### src/rtl/ex_cq_pkg.sv
`default_nettype none
// ============================================================================
// Module   : ex_cq_pkg
// Purpose  : Shared types and constants for the in-order completion queue:
//            entry record, tag-width helper, operand query source indices.
// Revision : 1.0 - initial release
// ============================================================================
package ex_cq_pkg;

  // Field widths of the stored entry record; the queue's XLEN/REG_W/FLAG_W
  // parameters default to these and must not exceed them.
  localparam int CQ_XLEN   = 32;
  localparam int CQ_REG_W  = 5;
  localparam int CQ_FLAG_W = 5;

  // Operand query source indices
  localparam int Q_RS1 = 0;
  localparam int Q_RS2 = 1;
  localparam int Q_RS3 = 2;

  // Tag width for a queue of the given depth (at least one bit)
  function automatic int cq_tag_w(input int depth);
    return (depth > 1) ? $clog2(depth) : 1;
  endfunction

  // One in-flight operation
  typedef struct packed {
    logic                 valid;
    logic                 done;
    logic [CQ_REG_W-1:0]  rd;
    logic                 fp;
    logic [CQ_XLEN-1:0]   data;
    logic [CQ_FLAG_W-1:0] flags;
  } cq_entry_t;

endpackage
`default_nettype wire

### src/rtl/ex_cq_match.sv
`default_nettype none
// ============================================================================
// Module   : ex_cq_match
// Purpose  : Youngest-match search for one operand query source. Walks the
//            entry ring from head (oldest) toward tail so the last hit found
//            is the youngest; returns it as a one-hot slot select.
// Revision : 1.0 - initial release
// ============================================================================
module ex_cq_match
  import ex_cq_pkg::*;
#(
  parameter int DEPTH = 4,
  parameter int REG_W = 5
) (
  input  logic [DEPTH-1:0]             valid_vec,
  input  logic [DEPTH-1:0]             fp_vec,
  input  logic [DEPTH*REG_W-1:0]       rd_flat,
  input  logic [cq_tag_w(DEPTH)-1:0]   head,
  input  logic [REG_W-1:0]             addr,
  input  logic                         fp,
  output logic [DEPTH-1:0]             sel
);

  localparam int TAG_W = cq_tag_w(DEPTH);

  logic [TAG_W-1:0] w_idx;

  // Oldest-to-youngest scan; later hits overwrite earlier ones. Integer x0 never matches.
  always_comb begin
    sel   = '0;
    w_idx = '0;
    if (fp || (addr != '0)) begin
      for (int k = 0; k < DEPTH; k++) begin
        w_idx = head + TAG_W'(k);
        if (valid_vec[w_idx] && (fp_vec[w_idx] == fp) &&
            (rd_flat[w_idx*REG_W +: REG_W] == addr)) begin
          sel        = '0;
          sel[w_idx] = 1'b1;
        end
      end
    end
  end

endmodule
`default_nettype wire

### src/rtl/ex_completion_queue.sv
`default_nettype none
// ============================================================================
// Module   : ex_completion_queue
// Purpose  : In-order completion queue for variable-latency execute units.
//            Entries are allocated at issue, filled out of order by tag and
//            retired in program order. Answers operand hazard queries.
// Config   : EX_CQ_FWD_EN - when defined, completed in-flight results are
//            forwarded to queries instead of reported as hazards.
// Revision : 1.0 - initial release
// ============================================================================
module ex_completion_queue
  import ex_cq_pkg::*;
#(
  parameter int XLEN   = CQ_XLEN,
  parameter int REG_W  = CQ_REG_W,
  parameter int DEPTH  = 4,
  parameter int NQ     = 3,
  parameter int FLAG_W = CQ_FLAG_W
) (
  input  logic                         clk,
  input  logic                         rst_n,
  input  logic                         flush,
  input  logic                         issue_valid,
  output logic                         issue_ready,
  input  logic [REG_W-1:0]             issue_rd,
  input  logic                         issue_fp,
  output logic [cq_tag_w(DEPTH)-1:0]   issue_tag,
  input  logic                         res_valid,
  input  logic [cq_tag_w(DEPTH)-1:0]   res_tag,
  input  logic [XLEN-1:0]              res_data,
  input  logic [FLAG_W-1:0]            res_flags,
  output logic                         wb_valid,
  input  logic                         wb_ready,
  output logic [REG_W-1:0]             wb_rd,
  output logic                         wb_fp,
  output logic [XLEN-1:0]              wb_data,
  output logic [FLAG_W-1:0]            wb_flags,
  input  logic [NQ*REG_W-1:0]          q_addr,
  input  logic [NQ-1:0]                q_fp,
  output logic [NQ-1:0]                q_hazard,
  output logic [NQ-1:0]                q_fwd_valid,
  output logic [NQ*XLEN-1:0]           q_fwd_data,
  output logic                         tag_err
);

  localparam int TAG_W = cq_tag_w(DEPTH);
  localparam int CNT_W = TAG_W + 1;
  localparam logic [CNT_W-1:0] C_FULL = CNT_W'(DEPTH);

  cq_entry_t        r_slot [0:DEPTH-1];
  logic [TAG_W-1:0] r_head;
  logic [TAG_W-1:0] r_tail;
  logic [CNT_W-1:0] r_count;
  logic             r_tag_err;

  logic             w_issue;
  logic             w_retire;

  logic [DEPTH-1:0]       w_valid_vec;
  logic [DEPTH-1:0]       w_fp_vec;
  logic [DEPTH*REG_W-1:0] w_rd_flat;

  // Full/empty come from the registered count; a slot freed this cycle is not reusable until next
  assign issue_ready = (r_count != C_FULL);
  assign issue_tag   = r_tail;
  assign w_issue     = issue_valid && issue_ready;

  // Head presentation to writeback
  assign wb_valid = r_slot[r_head].valid && r_slot[r_head].done;
  assign wb_rd    = r_slot[r_head].rd;
  assign wb_fp    = r_slot[r_head].fp;
  assign wb_data  = r_slot[r_head].data;
  assign wb_flags = r_slot[r_head].flags;
  assign w_retire = wb_valid && wb_ready;

  assign tag_err  = r_tag_err;

  // Queue state: flush beats issue/result/retire; tag_err survives flush
  always_ff @(posedge clk) begin
    if (!rst_n) begin
      for (int j = 0; j < DEPTH; j++) r_slot[j] <= '0;
      r_head    <= '0;
      r_tail    <= '0;
      r_count   <= '0;
      r_tag_err <= 1'b0;
    end else if (flush) begin
      for (int j = 0; j < DEPTH; j++) r_slot[j] <= '0;
      r_head  <= '0;
      r_tail  <= '0;
      r_count <= '0;
    end else begin
      // Retiring slot is always done, result slot never done, issue slot never valid: all disjoint
      if (w_retire) begin
        r_slot[r_head] <= '0;
        r_head         <= r_head + 1'b1;
      end
      if (res_valid) begin
        if (r_slot[res_tag].valid && !r_slot[res_tag].done) begin
          r_slot[res_tag].data  <= res_data;
          r_slot[res_tag].flags <= res_flags;
          r_slot[res_tag].done  <= 1'b1;
        end else begin
          r_tag_err <= 1'b1;
        end
      end
      if (w_issue) begin
        r_slot[r_tail].valid <= 1'b1;
        r_slot[r_tail].done  <= 1'b0;
        r_slot[r_tail].rd    <= issue_rd;
        r_slot[r_tail].fp    <= issue_fp;
        r_slot[r_tail].data  <= '0;
        r_slot[r_tail].flags <= '0;
        r_tail               <= r_tail + 1'b1;
      end
      case ({w_issue, w_retire})
        2'b10:   r_count <= r_count + 1'b1;
        2'b01:   r_count <= r_count - 1'b1;
        default: r_count <= r_count;
      endcase
    end
  end

  // Per-slot field vectors for the match searchers
  for (genvar j = 0; j < DEPTH; j++) begin : g_flat
    assign w_valid_vec[j]               = r_slot[j].valid;
    assign w_fp_vec[j]                  = r_slot[j].fp;
    assign w_rd_flat[j*REG_W +: REG_W]  = r_slot[j].rd;
  end

  for (genvar i = 0; i < NQ; i++) begin : g_query
    logic [DEPTH-1:0] w_sel;

    ex_cq_match #(
      .DEPTH (DEPTH),
      .REG_W (REG_W)
    ) u_match (
      .valid_vec (w_valid_vec),
      .fp_vec    (w_fp_vec),
      .rd_flat   (w_rd_flat),
      .head      (r_head),
      .addr      (q_addr[i*REG_W +: REG_W]),
      .fp        (q_fp[i]),
      .sel       (w_sel)
    );

`ifdef EX_CQ_FWD_EN
    logic            w_pend;
    logic            w_rdy;
    logic [XLEN-1:0] w_fwd;

    // Youngest match: pending -> hazard, done -> forward its data
    always_comb begin
      w_pend = 1'b0;
      w_rdy  = 1'b0;
      w_fwd  = '0;
      for (int j = 0; j < DEPTH; j++) begin
        if (w_sel[j]) begin
          w_fwd = r_slot[j].data;
          if (r_slot[j].done) w_rdy  = 1'b1;
          else                w_pend = 1'b1;
        end
      end
    end

    assign q_hazard[i]                  = w_pend;
    assign q_fwd_valid[i]               = w_rdy;
    assign q_fwd_data[i*XLEN +: XLEN]   = w_fwd;
`else
    // Without forwarding any in-flight match stalls until it retires
    assign q_hazard[i] = |w_sel;
`endif
  end

`ifndef EX_CQ_FWD_EN
  assign q_fwd_valid = '0;
  assign q_fwd_data  = '0;
`endif

endmodule
`default_nettype wire

### config.mk
export PLATFORM = ihp-sg13g2
export DESIGN_NAME = ex_completion_queue
export DESIGN_NICKNAME = d
export VERILOG_FILES = /design/src/rtl/ex_cq_pkg.sv /design/src/rtl/ex_cq_match.sv /design/src/rtl/ex_completion_queue.sv
export SDC_FILE = /design/constraint.sdc
export NUM_CORES = 1
export LEC_CHECK = 0
export BUFFER_PORTS_ARGS = -buffer_cell sg13g2_buf_2
export CAP_MARGIN = 10
export CORE_MARGIN = 35
export CORE_UTILIZATION = 38
export DETAILED_ROUTE_END_ITERATION = 12
export GPL_TIMING_DRIVEN = 0
export MAX_ROUTING_LAYER = Metal4
export RECOVER_POWER = 100
export REMOVE_ABC_BUFFERS = 1
export SLEW_MARGIN = 20
export SYNTH_ARGS = -nofsm -noshare
export SYNTH_HDL_FRONTEND = slang
export SYNTH_SLANG_ARGS = --single-unit
### constraint.sdc
create_clock -name clk -period 2.4 [get_ports clk]
set_clock_uncertainty 0.05 [all_clocks]
set_input_delay 0 -clock clk [delete_from_list [all_inputs] [get_ports clk]]
set_output_delay 0 -clock clk [all_outputs]
set_load 0.1 [all_outputs]
# Yosys cells after proc, flatten, opt, wreduce, memory -nomap -nowiden
# Memories as Yosys holds them, arrays and structs flattened. A register that Yosys moved wholly into a read port is not among the register bits.
# Index checks and enable logic that the tools add are counted.
# op_classes
addsub,6
multipliers,4
n_lt_le_gt_ge,8
eq_ne,27
shifts,4
n_mux,72
bitwise,7
reduce_logical,48
# ops
operator,n
$mux 45,7
$reduce_or 45->1,3
$shiftx 20x6->5,4
$eq 5x5->1,12
$mux 4,15
$logic_and 1x1->1,32
$mux 1,31
$mul 2x3->5 const B,4
$bmux 1 s2,8
$reduce_bool 5->1,3
$eq 1x1->1,12
$lt 2x3->1 const B,4
$mux 2,6
$reduce_or 4->1,3
$demux 1 s2,4
$ge 2x1->1 const B,4
$pmux 3 s2,1
$add 2x1->2 const B,2
$add 2x2->2 const B,2
$or 1x1->1,4
$add 3x1->3 const B,1
$logic_or 1x1->1,3
$ne 3x3->1 const B,1
$not 1->1,3
other kinds (7),7
# totals
regBits,8
ram_bits,180
input_bits,69
mem_count,1
# mem_list
memory,depth,width,rd,rd_clocked_by_memory_dff,wr,line,source
r_slot,4,45,6,1,4,ex_completion_queue.sv:50,cq_entry_t r_slot [0:DEPTH-1];

# Depth between registers and ports, before layout
# Gate-level depths: netlist (run 1).
# An unclocked memory read counts as a cell.
# logic_depth
depth_word,12
mapped_depth,11
ltp_nobuf,7

# By module
# A second synthesis (run 1) with hierarchy kept.
# hier_totals
cells_unflattened,1484
area_unflattened_um2,25152.5
# modules_own_cells
module,instances,cells_each,area_per_inst_um2
ex_completion_queue,1,1040,18171.2
ex_cq_match (g_query[0].u_match),1,149,2458.3
ex_cq_match (g_query[2].u_match),1,157,2344.1
ex_cq_match (g_query[1].u_match),1,138,2178.9

# Worst setup path before layout (run 1)
# OpenSTA, ideal clock, no wires.
# synth_timing
path_kind,register -> output
start,register r_head[1]
end,output port q_hazard[0]
arrival_ns,1.916
required_time_ns,2.350
slack_ns,0.434
path_stages_with_launch,10
cell_sequence,dfrbpq_1 buf_2 buf_2 mux2_1 buf_1 mux2_1 xnor2_1 nand2_1 or4_1 nand4_1
# synth_between
elab_chain_cells,11
word_cells_on_any_way,69
cone_classes,add/sub (3); mul (4); order compare (8); eq/ne (8); shift (4); mux (29); reduce/logical (13)
# synth_rtl
item,line,source
from (decl),ex_completion_queue.sv:51,logic [TAG_W-1:0] r_head;
from (signal assigned),ex_completion_queue.sv:95,r_head <= r_head + 1'b1;
"parallel branches: the longest is 8 deep, another holds $mul 2x3->5",--,
$mux 4 (*),ex_cq_match.sv:35,if (valid_vec[w_idx] && (fp_vec[w_idx] == fp) &&
$mux 4 (*),ex_cq_match.sv:32,if (fp || (addr != '0)) begin
$reduce_or 4->1 (*),ex_completion_queue.sv:170,assign q_hazard[i] = |w_sel;
to (decl),ex_completion_queue.sv:40,"output logic [NQ-1:0] q_hazard,"
# Every way passes the cells marked *. The select of a mux whose other input is x is not followed.

# Final worst setup path (run 1)
# layout_timing
start,register r_head[1]
end,output port q_hazard[2]
# The elaborated chain is that of the path after synthesis.

==> impl_metrics.tcl, run 1 <==
set metrics [dict create \
    status "complete, but fails checks" \
    violations "max-fanout violations" \
    final_nets 1761 \
    fmax_mhz 443.6 \
    crit_path_end_kind "output port" \
    cp.required_ps 2350 \
    grt_antenna_before_repair 0 \
    gp_congestion 0.6582 \
    syn_inst 1291 \
    cts_root_buffer "buf_8" \
    fp-row-count 61 \
    layout-drive-gt1-share_pct 10.70 \
    fin_util_pct 46.66 \
    p_leak_uw 1.920 \
    area_growth_syn_to_layout_pct 20.83 \
    tns_ps 0 \
    hpwl_um 41320 \
    fillers 3215 \
    wl_um 52700 \
    critPathArrivalTime_ps 2200 \
    die_area_mm2 0.09244 \
    yosys_warnings 1 \
    portBuffers 119 \
    period_share_pct 93.92 \
    yosys.area.top_type "dfrbpq_1" \
    hp-class "in2reg" \
    grt_pass1_vias 9694 \
    detail-route-antenna-nets 0 \
    htree_levels 5 \
    cts.clk_slew.worst_paths_ps 30 \
    start_util_pct 38.62 \
    yosysUniqueCellTypes 40 \
    grt_setup_unrepaired "no" \
    ys_ff_latch 190 \
    synth_common_cells "inv_1, nand2_1, dfrbpq_1, o21ai_1, buf_1" \
    cts_tree "done" \
    slowest_stage "mux2_1" \
    die_w_um 304.0 \
    synthesis.area_mm2 0.02081 \
    min_period_ps 2254 \
    startpoint_type "register" \
    drtIter0Drc 428 \
    crit_buf_inv 4 \
    yosysSeqAreaShare_pct 44.72 \
    drt-pass1-iter-count 5 \
    worstSetupPathType "reg2out" \
    syn_avg_cell_area_um2 16.12 \
    drt-vias-per-instance 5.520 \
    slew_viol_final 0 \
    stdcell_area_mm2 0.02515 \
    setup_viol 0 \
    clkSinkCount 190 \
    synth_area_leaders "dfrbpq_1, mux4_1, o21ai_1" \
    synth_most_common_cell "inv_1" \
    maxSlewHeadroom_pct 79.33 \
    wl_per_cell_um 31.15 \
    path_cells "buf_4 > buf_2 > buf_4 > mux2_1 > mux2_1 > xnor2_1 > nand4_1 > nor4_1 > or4_1 > buf_4" \
    report.final.hold_viol_count 0 \
    cp_slowest_stage_delay_ps 260 \
    p_total_uw 7980 \
    worstPathMaxFanout 8 \
    p_per_area_mw_per_mm2 317.3 \
    vias 9340 \
    insertion_delay_ps 380 \
    well_tap_count 0 \
    io_pins 219 \
    ys.flop_type "dfrbpq_1" \
    metal3_length_um 23590 \
    diodes 0 \
    drv_fanout 1 \
    routed-wl-metal4_um 1772 \
    cts_buffers 49 \
    post-route-drc-count 0 \
    ir_drop_mv 6.238 \
    grt_pass1_wl_um 76490 \
    die_h_um 304.0 \
    hold_ws_ps 51.79 \
    tightest_slew_ps 518.2 \
    cap_viol_max_count 0 \
    synth_top_area_share_pct 44.72 \
    overflow 0 \
    clockBufferDepth 3 \
    cp_common_cell "buf_4" \
    track_usage_pct 10.05 \
    coreArea_mm2 0.05390 \
    placed_area_mm2 0.02276 \
    grt_max_degree 17 \
    drt-metal2-wl_um 27340 \
    critPathTopFamily "buffers and inverters" \
]
-- path summary, 6_finish.rpt --
| check | cells past startpoint | slack (ps) | start | end |
|---|---|---|---|---|
| max | 10 | 150 | r_head[1] | q_hazard[2] |
| max reg2reg | 10 | 150 | r_count[0] | r_slot[2][3] |
| min | 5 | 50 | res_tag[0] | r_slot[3][25] |
| min reg2reg | 2 | 230 | r_slot[3][30] | r_slot[3][30] |
-- power by group --
group	switching, µW	total (µW)	internal, µW
Combinational	549	695	146
Sequential	8.20	4310	4300
Clock	992	2970	1980
Total	1550	7980	6430
-- final cells by class --
type	count	area (µm²)	share of cell area (%)
Sequential cell	190	9313	37.03
Multi-Input combinational cell	712	8624	34.29
Timing Repair Buffer	253	2529	10.06
Tie cell	289	2097	8.339
Clock buffer	49	1504	5.980
Inverter	197	1072	4.263
Clock inverter	2	10.89	0.04328
-- cells by family (layout without fill, tap and decap cells) --
family / count (synthesis) / in the layout / share of synthesized area [%]
AO/OA/AOI/OAI: 223 / 223 / 10.08
XOR/XNOR: 76 / 76 / 5.300
buffers and inverters: 387 / 501 / 13.89
flip-flops: 190 / 190 / 44.72
multiplexers: 96 / 96 / 13.16
other: 2 / 289 / 0.06974
AND/OR/NAND/NOR: 317 / 317 / 12.77
-- routing by layer --
metal	vias up	global-route usage (%)	share of wire (%)
Metal4	0	0.1627	3.4
Metal3	228	11.83	45
Metal1	4828	-	-
Metal5	-	-	0
Metal2	4284	17.72	52
-- worst reg2reg max path, stage delays in order (launching register included) --
cell and delay, ps:
dfrbpq_1 260, nand2b_2 130, o21ai_1 130, buf_2 170, nor4_2 280, buf_2 250
nand3b_1 130, nand2b_2 140, buf_1 200, buf_1 280, o21ai_1 110
-- repair_timing --
action,4_1_cts,5_1_grt
hold buffers,50,0
setup buffers,5,0
hold endpoints to repair,184,0
gates resized for setup,28,13
cloned,0,0
pin swaps,1,1
endpoints found under the setup margin,151,75
-- state kept, by name, summed over array words and instances (netlist names), named ones only --
register / flops
r_slot: 180
r_head: 2
tag_err: 1
r_count: 3
issue_tag: 2
-- metrics by stage --
| step | cells | setup WS [ps] |
|---|---|---|
| global placement | 1507 | -4222 |
| CTS | 1694 | 11.39 |
| finish | 1692 | 145.9 |
| global route | 1692 | 2.466 |
| detailed placement | 1590 | -494.2 |
| floorplan | 1388 | -1224 |
-- placed cells by master, fill, tap and decap left out, types with 16 or more instances in the layout --
cell type        n
inv_1          199
nand3_1         16
tielo           99
mux2_1          44
buf_2          108
xnor2_1         64
dlygate4sd3_1   50
buf_8           33
a21oi_1         20
tiehi          190
dfrbpq_1       187
nor2_1          26
mux4_1          50
buf_16          16
buf_1           89
nand2_1        193
o21ai_1        181
No activity file was read; power rests on OpenSTA's default activity.
==> run 2, diff against run 1 <==
MAX_ROUTING_LAYER = default   (was Metal4)
==> impl_metrics.tcl, run 2 (same netlist as run 1, synthesis figures left out) <==
set metrics [dict create \
    status "complete, but fails checks" \
    violations "max-fanout violations" \
    ir_drop_mv 6.254 \
    drt-pass1-iter-count 4 \
    routed-wl-metal4_um 1851 \
    hp-class "in2reg" \
    hold_depth 5 \
    worstSetupPathType "reg2out" \
    dp.cells 1590 \
    htree_levels 5 \
    report.final.hold_viol_count 0 \
    grt_pass1_wl_um 76380 \
    largest_register "r_slot" \
    drtIter0Drc 438 \
    r2r.worst_path.cells 11 \
    placed_area_mm2 0.02276 \
    clockBufferDepth 3 \
    clkSinkCount 190 \
    detail-route-antenna-nets 0 \
    hold_ws_ps 51.18 \
    startpoint_type "register" \
    final_nets 1761 \
    diodes 0 \
    slowest_stage "mux2_1" \
    fmax_mhz 444.6 \
    fp-row-count 61 \
    stdcell_count 1692 \
    drt-vias-per-instance 5.498 \
    cts_root_buffer "buf_8" \
    critPathTopFamily "buffers and inverters" \
    fin_util_pct 46.67 \
    r2r_setup_slack_ps 200 \
    cp_slowest_stage_delay_ps 260 \
    cap_viol_max_count 0 \
    grt_setup_unrepaired "no" \
    worstPathMaxFanout 8 \
    start_util_pct 38.62 \
    setup_viol 0 \
    final_common_cell "inv_1" \
    die_w_um 304.0 \
    holdPathEnd "r_slot[3][25]" \
    maxSlewHeadroom_pct 79.37 \
    grt_pass1_vias 9650 \
    stdcell_area_mm2 0.02515 \
    p_leak_uw 1.920 \
    wl_per_cell_um 31.13 \
    hpwl_um 41320 \
    gp_congestion 0.5379 \
    slew_viol_final 0 \
    rr_startpoint "r_count[0]" \
    track_usage_pct 7.294 \
    overflow 0 \
    metal3_length_um 23410 \
    grt_antenna_before_repair 0 \
    layout-drive-gt1-share_pct 10.82 \
    drt-metal2-wl_um 27410 \
    die_area_mm2 0.09244 \
    die_h_um 304.0 \
    largest_register_ffs 180 \
    post-route-drc-count 0 \
    tightest_slew_ps 517.3 \
    cts_tree "done" \
    portBuffers 119 \
    reg_top3 "r_slot: 180 flops, r_count: 3 flops" \
    coreArea_mm2 0.05390 \
    layout_common_cells "inv_1, nand2_1, tiehi" \
    insertion_delay_ps 380 \
    cts_buffers 49 \
    well_tap_count 0 \
    area_growth_syn_to_layout_pct 20.85 \
    vias 9303 \
    io_pins 219 \
    crit_buf_inv 4 \
    period_share_pct 93.71 \
    tns_ps 0 \
    cp_common_cell "buf_4" \
    critPathArrivalTime_ps 2200 \
    min_period_ps 2249 \
    drv_fanout 1 \
    crit_path_end_kind "output port" \
    wl_um 52680 \
    p_per_area_mw_per_mm2 317.5 \
    grt_max_degree 17 \
    r2r_end "r_slot[0][26]" \
    worstHoldStart "res_tag[0]" \
    cts.clk_slew.worst_paths_ps 30 \
    path_cells "buf_4 > buf_2 > buf_4 > mux2_1 > mux2_1 > xnor2_1 > nand4_1 > nor4_1 > or4_1 > buf_4" \
    cp.required_ps 2350 \
]
-- run 2: cell count changes in the layout (fill, tap and decap cells not counted) --
cell	previous run	this run
buf_1	89	87
buf_2	108	110
-- run 2: worst max-delay path by stage --
stage	startpoint	to	cells after the start
floorplan	register	r_slot[3][0]	5
detailed placement	register	r_slot[1][14]	11
global route	r_head[1]	q_hazard[1]	10
finish	r_head[1]	q_hazard[2]	10
global placement	register	r_slot[3][7]	5
CTS	register	r_slot[1][15]	11
-- run 2: final cells by class --
class                   instances  area [µm²]
fillers                      3213       28750
flip-flops and latches        190        9313
multi-input cells             712        8624
repair buffers                253        2533
tie cells                     289        2097
clock buffers                  49        1504
inverters                     197        1072
clock inverters                 2       10.89
-- run 2: layer usage --
layer | share of wire (%) | up-vias | global-route usage, %
Metal3 | 44 | 221 | 11.75
Metal4 | 3.5 | 4 | 0.1627
Metal1 | - | 4826 | -
Metal5 | 0.028 | - | 0
Metal2 | 52 | 4252 | 17.82
-- run 2: timing repair --
item                                    in CTS  in global routing
pin swaps                                    1                  0
setup buffers                                5                  0
endpoints found under the setup margin     151                 75
gates resized for setup                     28                 13
hold buffers                                50                  0
endpoints found under the hold margin      184                  0
-- run 2: worst reg2reg max path: stages (launching register included) --
cell and delay [ps]:
dfrbpq_1 230, nand2b_2 140, o21ai_1 200, buf_2 200
nor4_2 80, buf_2 160, or3_2 280, nand2b_1 130
buf_1 100, buf_1 180, buf_2 180, o21ai_1 120
-- run 2: report_power, final --
| part | internal [µW] | total [µW] | switching (µW) |
|---|---|---|---|
| clock | 1980 | 2980 | 998 |
| sequential | 4300 | 4310 | 8.14 |
| combinational | 146 | 695 | 549 |
| total | 6430 | 7990 | 1550 |
-- run 2: metrics by stage --
| stage | power, µW | worst slack [ps] |
|---|---|---|
| after global routing | 8205 | 1.010 |
| final | 7987 | 150.9 |
| after floorplan | 4822 | -1224 |
| after global placement | 4949 | -4222 |
| after CTS | 8009 | 11.39 |
| after detailed placement | 4967 | -494.2 |
==> run 3, diff against run 2 <==
CORE_MARGIN = default   (was 35)
SYNTH_HIERARCHICAL = 1   (was default)
==> impl_metrics.tcl, run 3 <==
set metrics [dict create \
    status "complete, but fails checks" \
    violations "max-fanout violations" \
    start_util_pct 38.67 \
    cp_slowest_stage_delay_ps 330 \
    slew_viol_final 0 \
    min_period_ps 2386 \
    startpoint_type "register" \
    die_h_um 292.3 \
    tns_ps 0 \
    grt_antenna_before_repair 0 \
    portBuffers 119 \
    area_growth_syn_to_layout_pct 21.15 \
    clockBufferDepth 3 \
    wl_um 69440 \
    yosysUniqueCellTypes 45 \
    hold_depth 6 \
    die_area_mm2 0.08543 \
    cp.depth 11 \
    synth_common_cells "dfrbpq_1, nand3_1, o21ai_1, buf_1, inv_1" \
    critPathTopFamily "buffers and inverters" \
    metal3_length_um 29970 \
    yosys_warnings 6 \
    drt-vias-per-instance 6.445 \
    vias 13070 \
    p_leak_uw 2.317 \
    crit_buf_inv 7 \
    hp-class "in2reg" \
    htree_levels 5 \
    synth_area_leaders "dfrbpq_1, mux4_1, nand3_1" \
    grt_max_degree 17 \
    layout-drive-gt1-share_pct 11.10 \
    clkSinkCount 190 \
    routed-wl-metal4_um 4194 \
    grt_pass1_vias 12760 \
    synthesis.area_mm2 0.02515 \
    cts.clk_slew.worst_paths_ps 30 \
    path_cells "buf_8 > buf_4 > mux4_1 > inv_4 > nand4_1 > buf_2 > nand4_1 > buf_1 > buf_2 > buf_2 > o21ai_1" \
    drt-metal2-wl_um 35210 \
    worstSetupPathType "reg2reg" \
    worstHoldStart "flush" \
    worstPathMaxFanout 8 \
    grt_setup_unrepaired "yes" \
    largest_register_ffs 180 \
    setup_viol 0 \
    final_common_cell "buf_1" \
    synth_top_area_share_pct 37.01 \
    placed_area_mm2 0.02738 \
    ys.flop_type "dfrbpq_1" \
    r2r.worst_path.cells 11 \
    tightest_slew_ps 487.3 \
    coreArea_mm2 0.06504 \
    drtIter0Drc 984 \
    fmax_mhz 419.2 \
    post-route-drc-count 0 \
    ir_drop_mv 6.007 \
    drt-pass1-iter-count 5 \
    p_per_area_mw_per_mm2 264.5 \
    ys_ff_latch 190 \
    final_nets 2096 \
    cts_buffers 49 \
    cts_root_buffer "buf_8" \
    synth_most_common_cell "dfrbpq_1" \
    reg_top3 "r_slot: 180 flops, r_count: 3 flops" \
    report.final.hold_viol_count 0 \
    critPathArrivalTime_ps 2590 \
    yosys.area.top_type "dfrbpq_1" \
    cts_tree "done" \
    fp-row-count 67 \
    overflow 0 \
    hpwl_um 53250 \
    die_w_um 292.3 \
    cap_viol_max_count 0 \
    insertion_delay_ps 380 \
    syn_inst 1484 \
    layout_common_cells "buf_1, tiehi, dfrbpq_1" \
    largest_register "r_slot" \
    yosysSeqAreaShare_pct 37.01 \
    cp.required_ps 2600 \
    slowest_stage "mux4_1" \
    detail-route-antenna-nets 0 \
    grt_pass1_wl_um 100600 \
    cp_common_cell "buf_2" \
    diodes 0 \
    io_pins 219 \
    maxSlewHeadroom_pct 80.57 \
    gp_congestion 0.5214 \
    wl_per_cell_um 34.26 \
    syn_avg_cell_area_um2 16.95 \
    track_usage_pct 10.33 \
    well_tap_count 0 \
    period_share_pct 99.40 \
    stdcell_area_mm2 0.03047 \
    crit_path_end_kind "register" \
    drv_fanout 1 \
]
==> run 3: changes by cell type after synthesis, sizes merged, moves of 13 or more <==
cell   change
buf       +38
mux4      +38
o21ai     -29
a21oi     +44
and2      +17
xnor2     -13
nand3    +166
nand4     +53
mux2      +24
inv       -94
nand2    -101
==> run 3: area by class of cell <==
cell class	instances	area, µm²
multi-input cells	962	12640
fillers	3849	34560
clock inverters	2	10.89
clock buffers	49	1504
repair buffers	432	4338
inverters	103	573.4
flip-flops and latches	190	9312
tie cells	289	2097
==> run 3: worst paths after layout <==
| path | end | slack (ps) |
|---|---|---|
| worst min-delay path | r_slot[0][11] | 100 |
| worst max register to register | r_slot[3][25] | 10 |
| worst max-delay path | r_slot[3][25] | 10 |
| worst min register to register | r_slot[1][34] | 250 |
==> run 3: through the flow <==
| step | hold WS [ps] | std cells | util (%) | total power [µW] | worst slack, ps |
|---|---|---|---|---|---|
| 2_1_floorplan | 45.57 | 1544 | - | 4843 | -1972 |
| 3_3_place_gp | 130.6 | 1663 | 39.49 | 4981 | -5585 |
| 3_5_place_dp | 139.3 | 1897 | 42.10 | 5019 | -790.5 |
| 4_1_cts | 64.52 | 2010 | 46.54 | 8050 | 0.7354 |
| 5_1_grt | 90.54 | 2027 | 46.85 | 8238 | -140.9 |
| 6_report | 97.38 | 2027 | 46.85 | 8061 | 14.47 |
==> run 3: logic make-up after synthesis <==
kind of cell | synth area share [%]
AND/OR/NAND/NOR | 18.39
buffers and inverters | 12.75
AO/OA/AOI/OAI | 9.318
flip-flops | 37.01
multiplexers | 18.50
XOR/XNOR | 3.982
other | 0.05771
==> run 3: repair_timing <==
item                                    4_1_cts  5_1_grt
pin swaps                                    15       29
cloned                                        0        0
resized for setup                            93       28
hold buffers                                 55        0
setup buffers                                 8       17
endpoints found under the setup margin      173       61
hold endpoints to repair                    184        0
==> run 3: worst min-delay path, cell delays in order <==
cell and delay [ps]:
buf_2 60, nor2b_2 30, buf_1 100, buf_1 160, nand4_1 80, o21ai_1 50
==> run 3: routing by layer <==
layer / share of wire (%) / global-route usage [%] / vias up
Metal1: - / - / 6287
Metal2: 51 / 25.96 / 6166
Metal3: 43 / 15.88 / 601
Metal4: 6.0 / 0.5157 / 11
Metal5: 0.085 / 0 / -
==> run 3: where the power goes <==
part | internal [µW] | switching, µW
Combinational | 170 | 582
Sequential | 4300 | 7.20
Clock | 1980 | 1020
